`src/rtl/div_pkg.sv`:
```
// Shared definitions for the sequential non-restoring divider.
//   DEF_WIDTH : default operand/quotient/remainder width
//   S_*       : controller state encodings
package div_pkg;

   localparam int DEF_WIDTH = 32;

   localparam logic [1:0] S_IDLE    = 2'd0;
   localparam logic [1:0] S_RUN     = 2'd1;
   localparam logic [1:0] S_CORRECT = 2'd2;
   localparam logic [1:0] S_FIN     = 2'd3;

endpackage

```
`src/rtl/nr_divider_seq_if.sv`:
```
// Start/done handshake between the ALU control FSM (master) and the divider (slave).
//   start, dividend, divisor              : master -> divider
//   busy, done, quotient, remainder,
//   div_by_zero                           : divider -> master
interface nr_divider_seq_if
   import div_pkg::*;
#(
   parameter int WIDTH = DEF_WIDTH
);

   logic             start;
   logic [WIDTH-1:0] dividend;
   logic [WIDTH-1:0] divisor;
   logic             busy;
   logic             done;
   logic [WIDTH-1:0] quotient;
   logic [WIDTH-1:0] remainder;
   logic             div_by_zero;

   modport master (
      output start, dividend, divisor,
      input  busy, done, quotient, remainder, div_by_zero
   );

   modport slave (
      input  start, dividend, divisor,
      output busy, done, quotient, remainder, div_by_zero
   );

endinterface

```
`src/rtl/nr_addsub.sv`:
```
// Combinational W-bit adder/subtractor.
//   a, b : operands
//   sub  : 0 -> s = a + b, 1 -> s = a - b (b inverted, sub used as carry-in)
//   s    : sum/difference, cout : carry out
module nr_addsub #(
   parameter int W = 33
) (
   input  logic [W-1:0] a,
   input  logic [W-1:0] b,
   input  logic         sub,
   output logic [W-1:0] s,
   output logic         cout
);

   logic [W-1:0] b_x;

   assign b_x       = b ^ {W{sub}};
   assign {cout, s} = {1'b0, a} + {1'b0, b_x} + {{W{1'b0}}, sub};

endmodule

```
`src/rtl/nr_divider_seq.sv`:
```
// Sequential unsigned non-restoring divider, one add/sub per cycle.
//   clk   : system clock, rising edge
//   rst_b : asynchronous active-low reset
//   bus   : slave side of the start/done handshake (operands in, results out)
// A divisor of 0 skips iteration: quotient = all ones, remainder = dividend.
module nr_divider_seq
   import div_pkg::*;
#(
   parameter int WIDTH = DEF_WIDTH,
   parameter int CNT_W = 6
) (
   input  logic              clk,
   input  logic              rst_b,
   nr_divider_seq_if.slave   bus
);

   logic [1:0]       state;
   logic [WIDTH:0]   a_reg;      // partial remainder, two's complement
   logic [WIDTH-1:0] q_reg;
   logic [WIDTH-1:0] m_reg;
   logic [CNT_W-1:0] cnt;
   logic [WIDTH-1:0] quot_r;
   logic [WIDTH-1:0] rem_r;
   logic             dbz_r;

   logic [WIDTH:0]   a_shift;
   logic [WIDTH:0]   add_a;
   logic [WIDTH:0]   add_s;
   logic             add_sub;
   logic             unused_cout;

   // The single adder serves both the RUN iteration and the CORRECT restore add.
   always_comb begin
      a_shift = {a_reg[WIDTH-1:0], q_reg[WIDTH-1]};
      add_a   = a_shift;
      add_sub = ~a_reg[WIDTH];
      if (state == S_CORRECT) begin
         add_a   = a_reg;
         add_sub = 1'b0;
      end
   end

   nr_addsub #(.W(WIDTH + 1)) u_addsub (
      .a    (add_a),
      .b    ({1'b0, m_reg}),
      .sub  (add_sub),
      .s    (add_s),
      .cout (unused_cout)
   );

   always_ff @(posedge clk or negedge rst_b) begin
      if (!rst_b) begin
         state  <= S_IDLE;
         a_reg  <= '0;
         q_reg  <= '0;
         m_reg  <= '0;
         cnt    <= '0;
         quot_r <= '0;
         rem_r  <= '0;
         dbz_r  <= 1'b0;
      end else begin
         case (state)
            S_IDLE: begin
               if (bus.start) begin
                  if (bus.divisor != '0) begin
                     a_reg <= '0;
                     q_reg <= bus.dividend;
                     m_reg <= bus.divisor;
                     cnt   <= CNT_W'(WIDTH);
                     dbz_r <= 1'b0;
                     state <= S_RUN;
                  end else begin
                     quot_r <= '1;
                     rem_r  <= bus.dividend;
                     dbz_r  <= 1'b1;
                     state  <= S_FIN;
                  end
               end
            end
            S_RUN: begin
               a_reg <= add_s;
               q_reg <= {q_reg[WIDTH-2:0], ~add_s[WIDTH]};
               cnt   <= cnt - 1'b1;
               if (cnt == CNT_W'(1)) state <= S_CORRECT;
            end
            S_CORRECT: begin
               quot_r <= q_reg;
               rem_r  <= a_reg[WIDTH] ? add_s[WIDTH-1:0] : a_reg[WIDTH-1:0];
               state  <= S_FIN;
            end
            default: state <= S_IDLE;   // S_FIN
         endcase
      end
   end

   assign bus.busy        = (state != S_IDLE);
   assign bus.done        = (state == S_FIN);
   assign bus.quotient    = quot_r;
   assign bus.remainder   = rem_r;
   assign bus.div_by_zero = dbz_r;

endmodule
```
`src/flat_wrapper.sv`:
```
// flat-port wrapper written by rule: the top's interface ports become plain ports
module nr_divider_seq_flat import div_pkg::*;
#(
   parameter int WIDTH = DEF_WIDTH,
   parameter int CNT_W = 6
)
  (clk, rst_b, bus_start, bus_dividend, bus_divisor, bus_busy, bus_done, bus_quotient, bus_remainder, bus_div_by_zero);
  nr_divider_seq_if #(.WIDTH(WIDTH)) bus_i ();
  input  logic clk;
  input  logic rst_b;
  input wire logic [$bits(bus_i.start)-1:0] bus_start;
  input wire logic [$bits(bus_i.dividend)-1:0] bus_dividend;
  input wire logic [$bits(bus_i.divisor)-1:0] bus_divisor;
  output wire logic [$bits(bus_i.busy)-1:0] bus_busy;
  output wire logic [$bits(bus_i.done)-1:0] bus_done;
  output wire logic [$bits(bus_i.quotient)-1:0] bus_quotient;
  output wire logic [$bits(bus_i.remainder)-1:0] bus_remainder;
  output wire logic [$bits(bus_i.div_by_zero)-1:0] bus_div_by_zero;
  assign bus_i.start = bus_start;
  assign bus_i.dividend = bus_dividend;
  assign bus_i.divisor = bus_divisor;
  assign bus_busy = bus_i.busy;
  assign bus_done = bus_i.done;
  assign bus_quotient = bus_i.quotient;
  assign bus_remainder = bus_i.remainder;
  assign bus_div_by_zero = bus_i.div_by_zero;
  nr_divider_seq #(.WIDTH(WIDTH), .CNT_W(CNT_W)) u_core (.clk(clk), .rst_b(rst_b), .bus(bus_i));
endmodule
```
`config.mk`:
```
export PLATFORM = asap7
export DESIGN_NAME = nr_divider_seq_flat
export DESIGN_NICKNAME = d
export VERILOG_FILES = /design/src/rtl/div_pkg.sv /design/src/rtl/nr_divider_seq_if.sv /design/src/rtl/nr_addsub.sv /design/src/rtl/nr_divider_seq.sv /design/src/flat_wrapper.sv
export SDC_FILE = /design/constraint.sdc
export NUM_CORES = 1
export LEC_CHECK = 0
export ABC_AREA = 1
export CORE_AREA = 1 1 33.4 20.7
export CORNER = WC
export DETAILED_ROUTE_END_ITERATION = 12
export DIE_AREA = 0 0 34.4 21.7
export DONT_BUFFER_PORTS = 1
export SYNTH_ARGS = -nofsm -noshare
export SYNTH_HDL_FRONTEND = slang
export SYNTH_SLANG_ARGS = --single-unit
```
`constraint.sdc`:
```
# times in ps, capacitances in fF
create_clock -name clk -period 1260 [get_ports clk]
set_input_delay 63 -clock clk [delete_from_list [all_inputs] [get_ports clk]]
set_output_delay 63 -clock clk [all_outputs]
set_load 2 [all_outputs]
```
### Word-level counts from Yosys, hierarchy flattened

Cells that the tools add are included.

* flip-flop bits (word level): 170
* bits of input ports: 67
* output and inout bits: 67

* $add $sub $neg: 3
* equal/unequal tests: 8
* mux-type cells: 23
* bitwise logic cells: 3
* reduce and logical (&&, ||, !) cells: 10

Operators by type and width (count)
* 2-to-1 mux 32 bit: 7
* one-hot mux 32 bit (2 select lines): 3
* 2-to-1 mux 33 bit: 3
* one-hot mux 33 bit (2 select lines): 1
* adder 33 x 1 -> 33 bit: 1
* adder 33 bit: 1
* XOR 32 x 33 -> 33 bit: 1
* nonzero test 32 bit: 1
* 2-to-1 mux 6 bit: 2
* one-hot mux 6 bit (2 select lines): 1
* AND reduction 3 bit: 3
* == test 6 x 1 -> 1 bit, second input constant: 1
* 2-to-1 mux 2 bit: 3
* one-hot mux 2 bit (3 select lines): 1
* nonzero test 2 bit: 3
* subtractor 6 x 1 -> 6 bit, second input constant: 1
* == test 2 bit, second input constant: 2
* inequality test 2 x 1 -> 1 bit, second input constant: 2
* inequality test 2 bit, second input constant: 2
* AND reduction 2 bit: 2
* == test 2 x 1 -> 1 bit, second input constant: 1
* logical NOT 2 bit: 1
* 2-to-1 mux 1 bit: 2
* NOT 1 bit: 2

### Logic depth before layout (Yosys ltp)

Gate-level depths: netlist of the first run.

* depth in word-level cells: 7
* gate-level depth with buffers: 19
* depth with buffers taken out: 17

### By module

A second synthesis of the first run with hierarchy kept.

* cells, all modules: 1618
* area, all modules: 209.427 um^2

Modules (own cells, without submodules)
* nr_divider_seq: instances 1, cells each 1144, area each 155.816 um^2
* nr_addsub: instances 1, cells each 474, area each 53.611 um^2

### Worst setup path after synthesis of the first run

Ideal clock, no wire load.

* path kind: register -> register
* start: register u_core.state[1]
* end: register u_core.a_reg[32]
* library setup time: 33.9 ps
* arrival time: 658.1 ps
* slack: 568.1 ps
* stages on the path, launching flop included: 19
* path buffers: 3
* cell sequence: DFFASRHQNx1 BUFx6f INVx5 NAND2x2 BUFx6f BUFx6f OAI21x1 AOI21x1 FAx1 INVx1 AOI21x1 OAI21x1 INVx1 AOI21x1 OAI21x1 AOI21x1 AND2x2 OAI21x1 AND2x2

* longest elaborated chain between the ends: 6

RTL lines
* start, declared: RTL line nr_divider_seq.sv:17 `logic [1:0] state;`
* start signal, assigned: RTL line nr_divider_seq.sv:53 `state <= S_IDLE;`
* start signal, assigned: RTL line nr_divider_seq.sv:71 `state <= S_RUN;`
* start signal, assigned: RTL line nr_divider_seq.sv:76 `state <= S_FIN;`
* == test 2 bit: RTL line nr_divider_seq.sv:37 `if (state == S_CORRECT) begin`
* 2-to-1 mux 1 bit: RTL line nr_divider_seq.sv:37
* XOR 32 x 33 -> 33 bit: RTL line nr_addsub.sv:17 `assign b_x = b ^ {W{sub}};`
* adder 33 bit: RTL line nr_addsub.sv:18 `assign {cout, s} = {1'b0, a} + {1'b0, b_x} + {{W{1'b0}}, sub};`
* adder 33 x 1 -> 33 bit: RTL line nr_addsub.sv:18
* one-hot mux 33 bit (2 select lines): RTL line nr_divider_seq.sv:62 `case (state)`
* end signal, assigned: RTL line nr_divider_seq.sv:81 `a_reg <= add_s;`
* end, declared: RTL line nr_divider_seq.sv:18 `logic [WIDTH:0] a_reg;`

Parallel ways exist; a longest one is shown, timed or not.
A chain may end at the register's enable or synchronous reset.

### Worst setup path after layout of the first run

* start: register u_core.state[0]
* end: register u_core.a_reg[32]

The elaborated chain is that of the path after synthesis.

==> results by group, run 1 <==
Status
  • Status: finished, final reports clean

Clocking
  • CTS tree: done
  • Hold_buf cts: 123
  • Clk root buf: BUFx8
  • Longest Clk Path Bufs: 2
  • Clk sink count: 170
  • CTS Buf Count: 17
  • Clk slew on worst S/H paths: 22 ps
  • H-tree levels: 4
  • Worst skew pair latency: 120 ps
  • Post-CTS Setup Inserts: 0

Hold path
  • HP Class: input pin to flop
  • HP Start: bus_divisor[30]

Yosys
  • Mapped cell area: 206.4 µm²
  • Flops & latches, synth: 170
  • Post-synth top area cell: DFFASRHQNx1
  • Mapped Avg Cell Area: 0.1268 µm²
  • Share of the synthesized area in the top cell type: 31.23%
  • Leading post-synthesis cells by cell area: DFFASRHQNx1 31%, OAI21x1 13%, NOR2x1 8.8%
  • Yosys warning total: 1
  • Ys async rst share: 100.0%
  • Ys flop type: DFFASRHQNx1
  • Mapped Cells: 1,627
  • Count of different cell masters after synthesis: 41
  • Sequential area share after synthesis: 31.23%

Global route
  • Largest net degree at the start of global routing: 171
  • Vias in the first global route: 13,720
  • First-pass GRT wire length: 7973 µm
  • Total GRT Usage: 8.451%
  • GRT overflow: 0

Route
  • Vias per cell: 7.476
  • ANT nets after route: 0
  • 1st-iter DRT viols: 306
  • Post-Route WL: 5311 µm
  • Post-DR wirelength/cell: 2.578 µm
  • Total iterations of the first detailed-routing run: 4
  • DRC viols: 0
  • Total number of vias: 15,400

Flow run
  • Max-cap viol count: 0

Critical path
  • Critical Path AT: 1042 ps
  • Worst Path Max Fanout: 41
  • Worst EP required: 1343 ps
  • Setup crit end kind: flop
  • CP Launch Type: flop
  • Slowest-stage cell, CP: DFFASRHQNx1
  • Critical Path, Cell by Cell: INVx4 > NOR2x1 > BUFx2 > NAND2x1 > NAND2x2 > FAx1 > INVx1 > AOI21x1 > OAI21x1 > INVx1 > AOI21x1 > OAI21x1 > AOI21x1 > AND2x2 > OAI21x1 > AND2x2
  • Crit path launch: u_core.state[0]
  • CP peak stage delay: 160 ps
  • Reg-to-Reg Start: u_core.state[0]
  • Crit path kind: flop to flop

Final layout
  • Number of flip-flops in the largest register: 33
  • Final nets: 1,934
  • Layout area overhead: 11.78%
  • # diodes: 0
  • Layout cell share with drive strength beyond 1: 19.69%
  • Final std cells w/o fill: 2,060

Floorplan
  • Die width: 34.40 µm
  • Core area: 628.8 µm²
  • Cell Rows: 72
  • Die Ht: 21.70 µm
  • Die area: 746.5 µm²
  • Initial Util: 32.82%
  • I/O pin cnt: 134

Placement
  • Port-buffer cells: 0
  • GPL Wtd Cong: 0.6203
  • DP Wirelength: 4057 µm
  • Placed cells: 1,899

STA
  • Final period util: 76.09%
  • RSZ-0062 raised after global routing: no
  • Min Hold Slack: 4.567 ps
  • Fmax: 1.043 GHz
  • Slew @ Worst Pin: 255.5 ps
  • Setup_tns: 0 ps
  • Max_slew headroom: 20.15%
  • Final worst path period need: 958.7 ps
  • Setup Skew: 10.86 ps
  • Hold Violations, Final: 0
  • # setup viols final: 0
  • Max Slew Vio Count: 0
cell families (layout without fill, tap and decap cells):
group | after synthesis | in the layout | synth area share, %
AO/OA/AOI/OAI | 553 | 553 | 30.34
AND/OR/NAND/NOR | 513 | 513 | 23.03
buffers and inverters | 301 | 384 | 8.428
flip-flops | 170 | 170 | 31.23
XOR/XNOR | 87 | 87 | 6.789
adder cells (fa/ha/maj) | 2 | 2 | 0.1625
other | 1 | 170 | 0.02119
final timing paths:
kind                                            to  slack [ps]  cells past startpoint
max                               u_core.a_reg[32]         301                     16
min                               u_core.m_reg[30]           5                      3
max reg2reg                       u_core.a_reg[32]         301                     16
min reg2reg                u_core.bus.quotient[31]          78                      1
max in group asynchronous            u_core.cnt[3]        1083                      5
min in group asynchronous         u_core.m_reg[28]          16                      4
cell usage in the layout (no fill, tap or decap), types with 16 or more instances in the layout:
| master | n |
|---|---|
| DFFASRHQNx1 | 170 |
| BUFx2 | 133 |
| TIEHIx1 | 170 |
| AOI22x1 | 41 |
| NAND2x1 | 194 |
| OA21x2 | 46 |
| INVx1 | 195 |
| BUFx16f | 17 |
| AOI21x1 | 95 |
| AO21x1 | 104 |
| NOR2x1 | 208 |
| XOR2x2 | 71 |
| AND3x1 | 38 |
| OAI21x1 | 229 |
| AND2x2 | 16 |
stage by stage:
stage / utilization, % / cell area, µm² / worst slack [ps]
after floorplan: - / 213.8 / 568.1
after global placement: 33.82 / 212.6 / 339.0
after detailed placement: 33.82 / 212.6 / 320.2
after CTS: 36.46 / 229.3 / 310.9
after global routing: 36.69 / 230.7 / 263.9
final: 36.69 / 230.7 / 301.3
Yosys cell counts (14+ instances only):
cell type and n:
INVx1 198, OA21x2 46, NAND2x1 194, AOI22x1 41, DFFASRHQNx1 170, AND3x1 38, AOI21x1 95, AND2x2 16
BUFx2 76, NAND2x2 14, OAI21x1 229, XOR2x2 71, NOR2x1 208, AO21x1 104
worst max-delay path: cells and delay by family (launching register included):
kind                     cells  cell delay, ps
flip-flops                   1             160
buffers and inverters        4             289
adder cells (fa/ha/maj)      1              59
AO/OA/AOI/OAI                6             184
AND/OR/NAND/NOR              5             209
area by class of cell:
class | count | area, µm²
tie cells | 170 | 7.436
fillers | 3038 | 398.1
well taps | 181 | 5.278
clock buffers | 21 | 5.934
flip-flops and latches | 170 | 64.44
multi-input cells | 1155 | 124.5
clock inverters | 11 | 1.633
inverters | 205 | 9.229
repair buffers | 147 | 12.25
layer usage:
| layer | wire, µm | track usage [%] | vias to the layer above | share of wire (%) |
|---|---|---|---|---|
| M5 | 162 | 1.731 | 0 | 3.1 |
| M1 | - | - | 5619 | - |
| M3 | 2407 | 15.39 | 861 | 45 |
| M2 | 2276 | 21.68 | 8795 | 43 |
| M4 | 465 | 2.701 | 125 | 8.8 |
| M6 | 0 | 0 | 0 | 0 |
| M7 | 0 | 0 | - | 0 |
Power of run 1 is left out: the tool's default activity adds up to more than one toggle a clock period on the data nets, which glitch-free logic cannot reach.
==> run 2: changes to the inputs <==
==> constraint.sdc (replaced) <==
# times in ps, capacitances in fF
create_clock -name clk -period 770 [get_ports clk]
set_input_delay 38.5 -clock clk [delete_from_list [all_inputs] [get_ports clk]]
set_output_delay 38.5 -clock clk [all_outputs]
set_load 2 [all_outputs]
==> run 2 against run 1 <==
  * Die area did not move
  * Global-route usage rose by 0.11 points
  * Via count rose by 3.2%
  * Sequential share of layout area fell by 1.0 points
  * Setup slack worse by 280 ps
  * Final area increased by 3.9%
  * Clock skew grew 0.85 ps
  * Wire length grew 0.87%
  * Worst hold slack better by 2.9 ps
  * Critical path depth increased by 3
==> results by group, run 2 (synthesis gave the netlist of run 1 again) <==
Flow run
  • Max-cap viol count: 0

Clocking
  • CTS Buf Count: 17
  • Worst skew pair latency: 119 ps
  • CTS tree: done
  • Clk root buf: BUFx8
  • Clk sink count: 170
  • Longest Clk Path Bufs: 2
  • H-tree levels: 4
  • Clk slew on worst S/H paths: 21 ps

Critical path
  • Worst EP required: 851 ps
  • Setup crit end kind: flop
  • R2R cell count: 19
  • CP Launch Type: flop
  • CP peak stage delay: 103 ps
  • Critical Path, Cell by Cell: BUFx3 > INVx5 > NAND2x2 > BUFx6f > BUFx2 > NAND2x1 > OAI21x1 > XNOR2x2 > NOR2x1 > NAND2x1 > NOR2x2 > NAND2x2 > INVx1 > OAI21x1 > AOI21x1 > OAI21x1 > NAND2x1 > AOI21x1 > BUFx2
  • Slowest-stage cell, CP: DFFASRHQNx1
  • Crit path kind: flop to flop
  • Critical Path AT: 829 ps
  • Worst Path Max Fanout: 10

Floorplan
  • Initial Util: 32.82%
  • Die width: 34.40 µm
  • Die Ht: 21.70 µm
  • I/O pin cnt: 134
  • Core area: 628.8 µm²
  • Die area: 746.5 µm²
  • Cell Rows: 72

Global route
  • Vias in the first global route: 14,270
  • First-pass GRT wire length: 8097 µm
  • GRT overflow: 0
  • Total GRT Usage: 8.566%
  • Largest net degree at the start of global routing: 171

STA
  • Setup_tns: 0 ps
  • # setup viols final: 0
  • Final period util: 97.09%
  • Max Slew Vio Count: 0
  • Final worst path period need: 747.6 ps
  • Hold Violations, Final: 0
  • Setup Skew: 11.71 ps
  • Slew @ Worst Pin: 214.7 ps
  • Max_slew headroom: 32.90%
  • Min Hold Slack: 7.438 ps
  • Fmax: 1.338 GHz

Placement
  • Placed cells: 1,932
  • Port-buffer cells: 0
  • GPL Wtd Cong: 0.5891
  • DP Wirelength: 4128 µm

Route
  • ANT nets after route: 0
  • Vias per cell: 7.280
  • Post-Route WL: 5357 µm
  • Total iterations of the first detailed-routing run: 4
  • Total number of vias: 15,890
  • Post-DR wirelength/cell: 2.454 µm
  • 1st-iter DRT viols: 260
  • DRC viols: 0

Final layout
  • Area taken by multi-input logic gates: 124.6 µm²
  • Fillers: 3,184
  • # diodes: 0
  • FF+latch area: 64.44 µm²
  • Commonest non-fill, non-tap cell in the layout: BUFx2
  • Most frequent cells in the layout: 243 x BUFx2, 229 x OAI21x1, 208 x NOR2x1, 195 x INVx1, 193 x NAND2x1
  • Layout area overhead: 16.11%
  • Final std cells w/o fill: 2,183
  • Layout cell share with drive strength beyond 1: 24.68%
  • Final nets: 2,057
  • Number of flip-flops in the largest register: 33
  • Post-Route Utilization: 38.11%

Hold path
  • Hold Crit Depth: 4
  • HP Class: input pin to flop

Status
  • Status: finished, final reports clean
-- run 2: cell count changes in the layout (fill, tap and decap cells not counted), sizes merged --
cell / previous run / this run
BUF: 168 / 290
INV: 213 / 216
CKINVDC: 3 / 1
-- run 2: stage by stage --
step	setup slack, ps	instance area (µm²)
final	22.43	239.6
after global routing	-3.651	239.6
after CTS	4.488	237.3
after detailed placement	9.536	215.4
after global placement	19.19	215.4
after floorplan	78.06	213.8
-- run 2: worst paths after layout --
path	slack [ps]	startpoint	end
setup reg to reg	22	u_core.state[1]	u_core.bus.remainder[31]
min in group asynchronous	18	rst_b	u_core.m_reg[29]
setup / recovery	22	u_core.state[1]	u_core.bus.remainder[31]
hold / removal	7	bus_divisor[29]	u_core.m_reg[29]
hold reg to reg	75	u_core.q_reg[31]	u_core.bus.quotient[31]
max in group asynchronous	512	rst_b	u_core.a_reg[7]
-- run 2: critical path: cells and delay by family, from the launching register on --
kind / cells / cell delay, ps
buffers and inverters: 6 / 197
flip-flops: 1 / 103
XOR/XNOR: 1 / 62
AND/OR/NAND/NOR: 7 / 223
AO/OA/AOI/OAI: 5 / 116
-- run 2: cell type report --
type / instances / area share (%)
clock buffer: 20 / 2.306
inverter: 205 / 3.851
sequential: 170 / 26.89
tap: 181 / 2.202
multi-input combinational: 1155 / 51.98
clock inverter: 12 / 0.5658
tie: 170 / 3.103
timing repair buffer: 270 / 9.102
-- run 2: repair_timing --
action	4_1_cts	5_1_grt
hold endpoints to repair	268	55
hold buffers	205	2
setup buffers	0	9
endpoints found under the setup margin	0	31
-- run 2: per-layer routing --
layer	vias up	track usage (%)	routed length (µm)
M1	5865	-	-
M3	880	16.06	2469
M2	9035	21.87	2271
M6	0	0	0
M4	113	2.436	489
M5	0	1.556	127
M7	-	0	0
Power of run 2 is left out for the same reason.
==> run 3: changes to the inputs <==
--- a/config.mk
+++ b/config.mk
@@ -6,10 +6,10 @@
 export NUM_CORES = 1
 export LEC_CHECK = 0
 export ABC_AREA = 1
-export CORE_AREA = 1 1 33.4 20.7
+export CORE_AREA = 1 1 26.2 26.4
 export CORNER = WC
 export DETAILED_ROUTE_END_ITERATION = 12
-export DIE_AREA = 0 0 34.4 21.7
+export DIE_AREA = 0 0 27.2 27.4
 export DONT_BUFFER_PORTS = 1
 export SYNTH_ARGS = -nofsm -noshare
 export SYNTH_HDL_FRONTEND = slang
==> constraint.sdc (replaced) <==
# times in ps, capacitances in fF
create_clock -name clk -period 813 [get_ports clk]
set_input_delay 40.65 -clock clk [delete_from_list [all_inputs] [get_ports clk]]
set_output_delay 40.65 -clock clk [all_outputs]
set_load 2 [all_outputs]
==> run 3 against run 2 <==
  * Sequential cell count is the same
  * Die area shrank 0.16%
  * Fmax shrank 2.4%
  * Clock-buffer cell count is the same
  * Clock skew grew 2.6 ps
  * First-iteration DRC count grew 1.5%
  * Final area grew 1.3%
  * Register-to-register slack gained 25 ps
==> results by group, run 3 (synthesis gave the netlist of run 1 again) <==
Floorplan
  • Die width: 27.20 µm
  • Cell Rows: 93
  • Core area: 631.9 µm²
  • Die area: 745.3 µm²
  • Die Ht: 27.40 µm
  • I/O pin cnt: 134
  • Initial Util: 32.66%

Placement
  • DP Wirelength: 3953 µm
  • Port-buffer cells: 0
  • GPL Wtd Cong: 0.5943

Clocking
  • Worst skew pair latency: 125 ps
  • CTS Buf Count: 17
  • Longest Clk Path Bufs: 2
  • Clk slew on worst S/H paths: 21 ps
  • Clk sink count: 170
  • Clk root buf: BUFx8
  • CTS tree: done
  • H-tree levels: 4

STA
  • RSZ-0062 raised after global routing: no
  • Setup_tns: 0 ps
  • Max Slew Vio Count: 0
  • Max_slew headroom: 27.45%
  • Slew @ Worst Pin: 232.1 ps
  • Final worst path period need: 765.9 ps
  • # setup viols final: 0
  • Fmax: 1.306 GHz
  • Hold Violations, Final: 0
  • Setup Skew: 14.26 ps
  • Min Hold Slack: 7.006 ps
  • Final period util: 94.21%

Final layout
  • Fillers: 3,086
  • # diodes: 0
  • Layout area overhead: 17.58%
  • Commonest non-fill, non-tap cell in the layout: BUFx2
  • Number of flip-flops in the largest register: 33
  • Most frequent cells in the layout: 250 x BUFx2, 229 x OAI21x1, 208 x NOR2x1, 195 x INVx1, 194 x NAND2x1
  • Final nets: 2,062
  • Layout cell share with drive strength beyond 1: 24.81%

Hold path
  • HP Class: input pin to flop

Critical path
  • Slowest-stage cell, CP: DFFASRHQNx1
  • CP Launch Type: flop
  • Crit path buffers/inverters: 7
  • Crit path kind: flop to flop
  • Worst EP required: 899 ps
  • Setup crit end kind: flop
  • Critical Path, Cell by Cell: BUFx6f > BUFx3 > NOR2x1 > BUFx6f > NAND2x1 > NAND2x1 > INVx1 > XOR2x2 > NAND2x1 > NOR2x1 > INVx1 > OAI21x1 > AOI21x1 > INVx1 > OAI21x1 > NAND2x1 > OAI21x1 > AOI21x1 > BUFx2
  • Worst Path Max Fanout: 32
  • CP top delay family: buffers and inverters
  • Critical Path AT: 852 ps
  • CP peak stage delay: 93 ps
  • CP dominant cell by count: NAND2x1

Flow run
  • Max-cap viol count: 0

Route
  • Post-DR wirelength/cell: 2.263 µm
  • Post-Route WL: 5070 µm
  • Total iterations of the first detailed-routing run: 4
  • 1st-iter DRT viols: 264
  • Wire length on M4: 439 µm
  • DRC viols: 0
  • ANT nets after route: 0
  • M2 WL: 2196 µm
  • M3 WL: 2335 µm
  • Vias per cell: 6.921
  • Total number of vias: 15,500

Status
  • Status: finished, final reports clean

Global route
  • Vias in the first global route: 13,830
  • First-pass GRT wire length: 7694 µm
  • Total GRT Usage: 8.220%
  • GRT overflow: 0
  • Largest net degree at the start of global routing: 171
==> run 3: cell count changes in the layout (fill, tap and decap cells not counted), sizes merged <==
cell / before / now
BUF: 290 / 295
CKINVDC: 1 / 5
INV: 216 / 212
==> run 3: timing repair <==
action,4_1_cts,5_1_grt
hold endpoints to repair,268,64
setup buffers,0,8
hold buffers,218,7
endpoints found under the setup margin,0,15
==> run 3: path summary, 6_finish.rpt <==
| check | startpoint | end | slack, ps | cells after the start |
|---|---|---|---|---|
| max in group asynchronous | rst_b | u_core.m_reg[1] | 625 | 6 |
| hold reg to reg | u_core.q_reg[31] | u_core.bus.quotient[31] | 79 | 1 |
| setup reg to reg | u_core.state[1] | u_core.bus.remainder[28] | 47 | 19 |
| hold / removal | bus_dividend[21] | u_core.q_reg[21] | 7 | 4 |
| min in group asynchronous | rst_b | u_core.bus.quotient[21] | 21 | 5 |
| setup / recovery | u_core.state[1] | u_core.bus.remainder[28] | 47 | 19 |
==> run 3: area by class of cell <==
class	count	area [µm²]	area share, %
tie	170	7.436	3.064
tap	233	6.794	2.800
inverter	205	9.229	3.803
clock buffer	20	5.919	2.439
timing repair buffer	275	21.90	9.025
sequential	170	64.44	26.56
clock inverter	12	2.435	1.003
multi-input combinational	1155	124.5	51.31
==> run 3: through the flow <==
stage | worst slack [ps] | utilization, % | instances | area, µm²
after floorplan | 121.1 | - | 1796 | 213.8
after global placement | 57.37 | 34.20 | 1973 | 216.1
after detailed placement | 47.60 | 34.20 | 1973 | 216.1
after CTS | 19.21 | 38.05 | 2223 | 240.5
after global routing | 14.80 | 38.40 | 2240 | 242.7
final | 47.08 | 38.40 | 2240 | 242.7
==> run 3: layer usage <==
metal	GRT usage, %	share of wire [%]
M5	1.653	1.9
M2	21.22	43
M6	0	0
M3	15.12	46
M4	2.375	8.7
M7	0	0
==> run 3: worst min-delay path: cells and delay by family <==
kind            cells  cell delay, ps
compound gates      2              59
buf+inv             2              54
Power of run 3 is left out for the same reason.
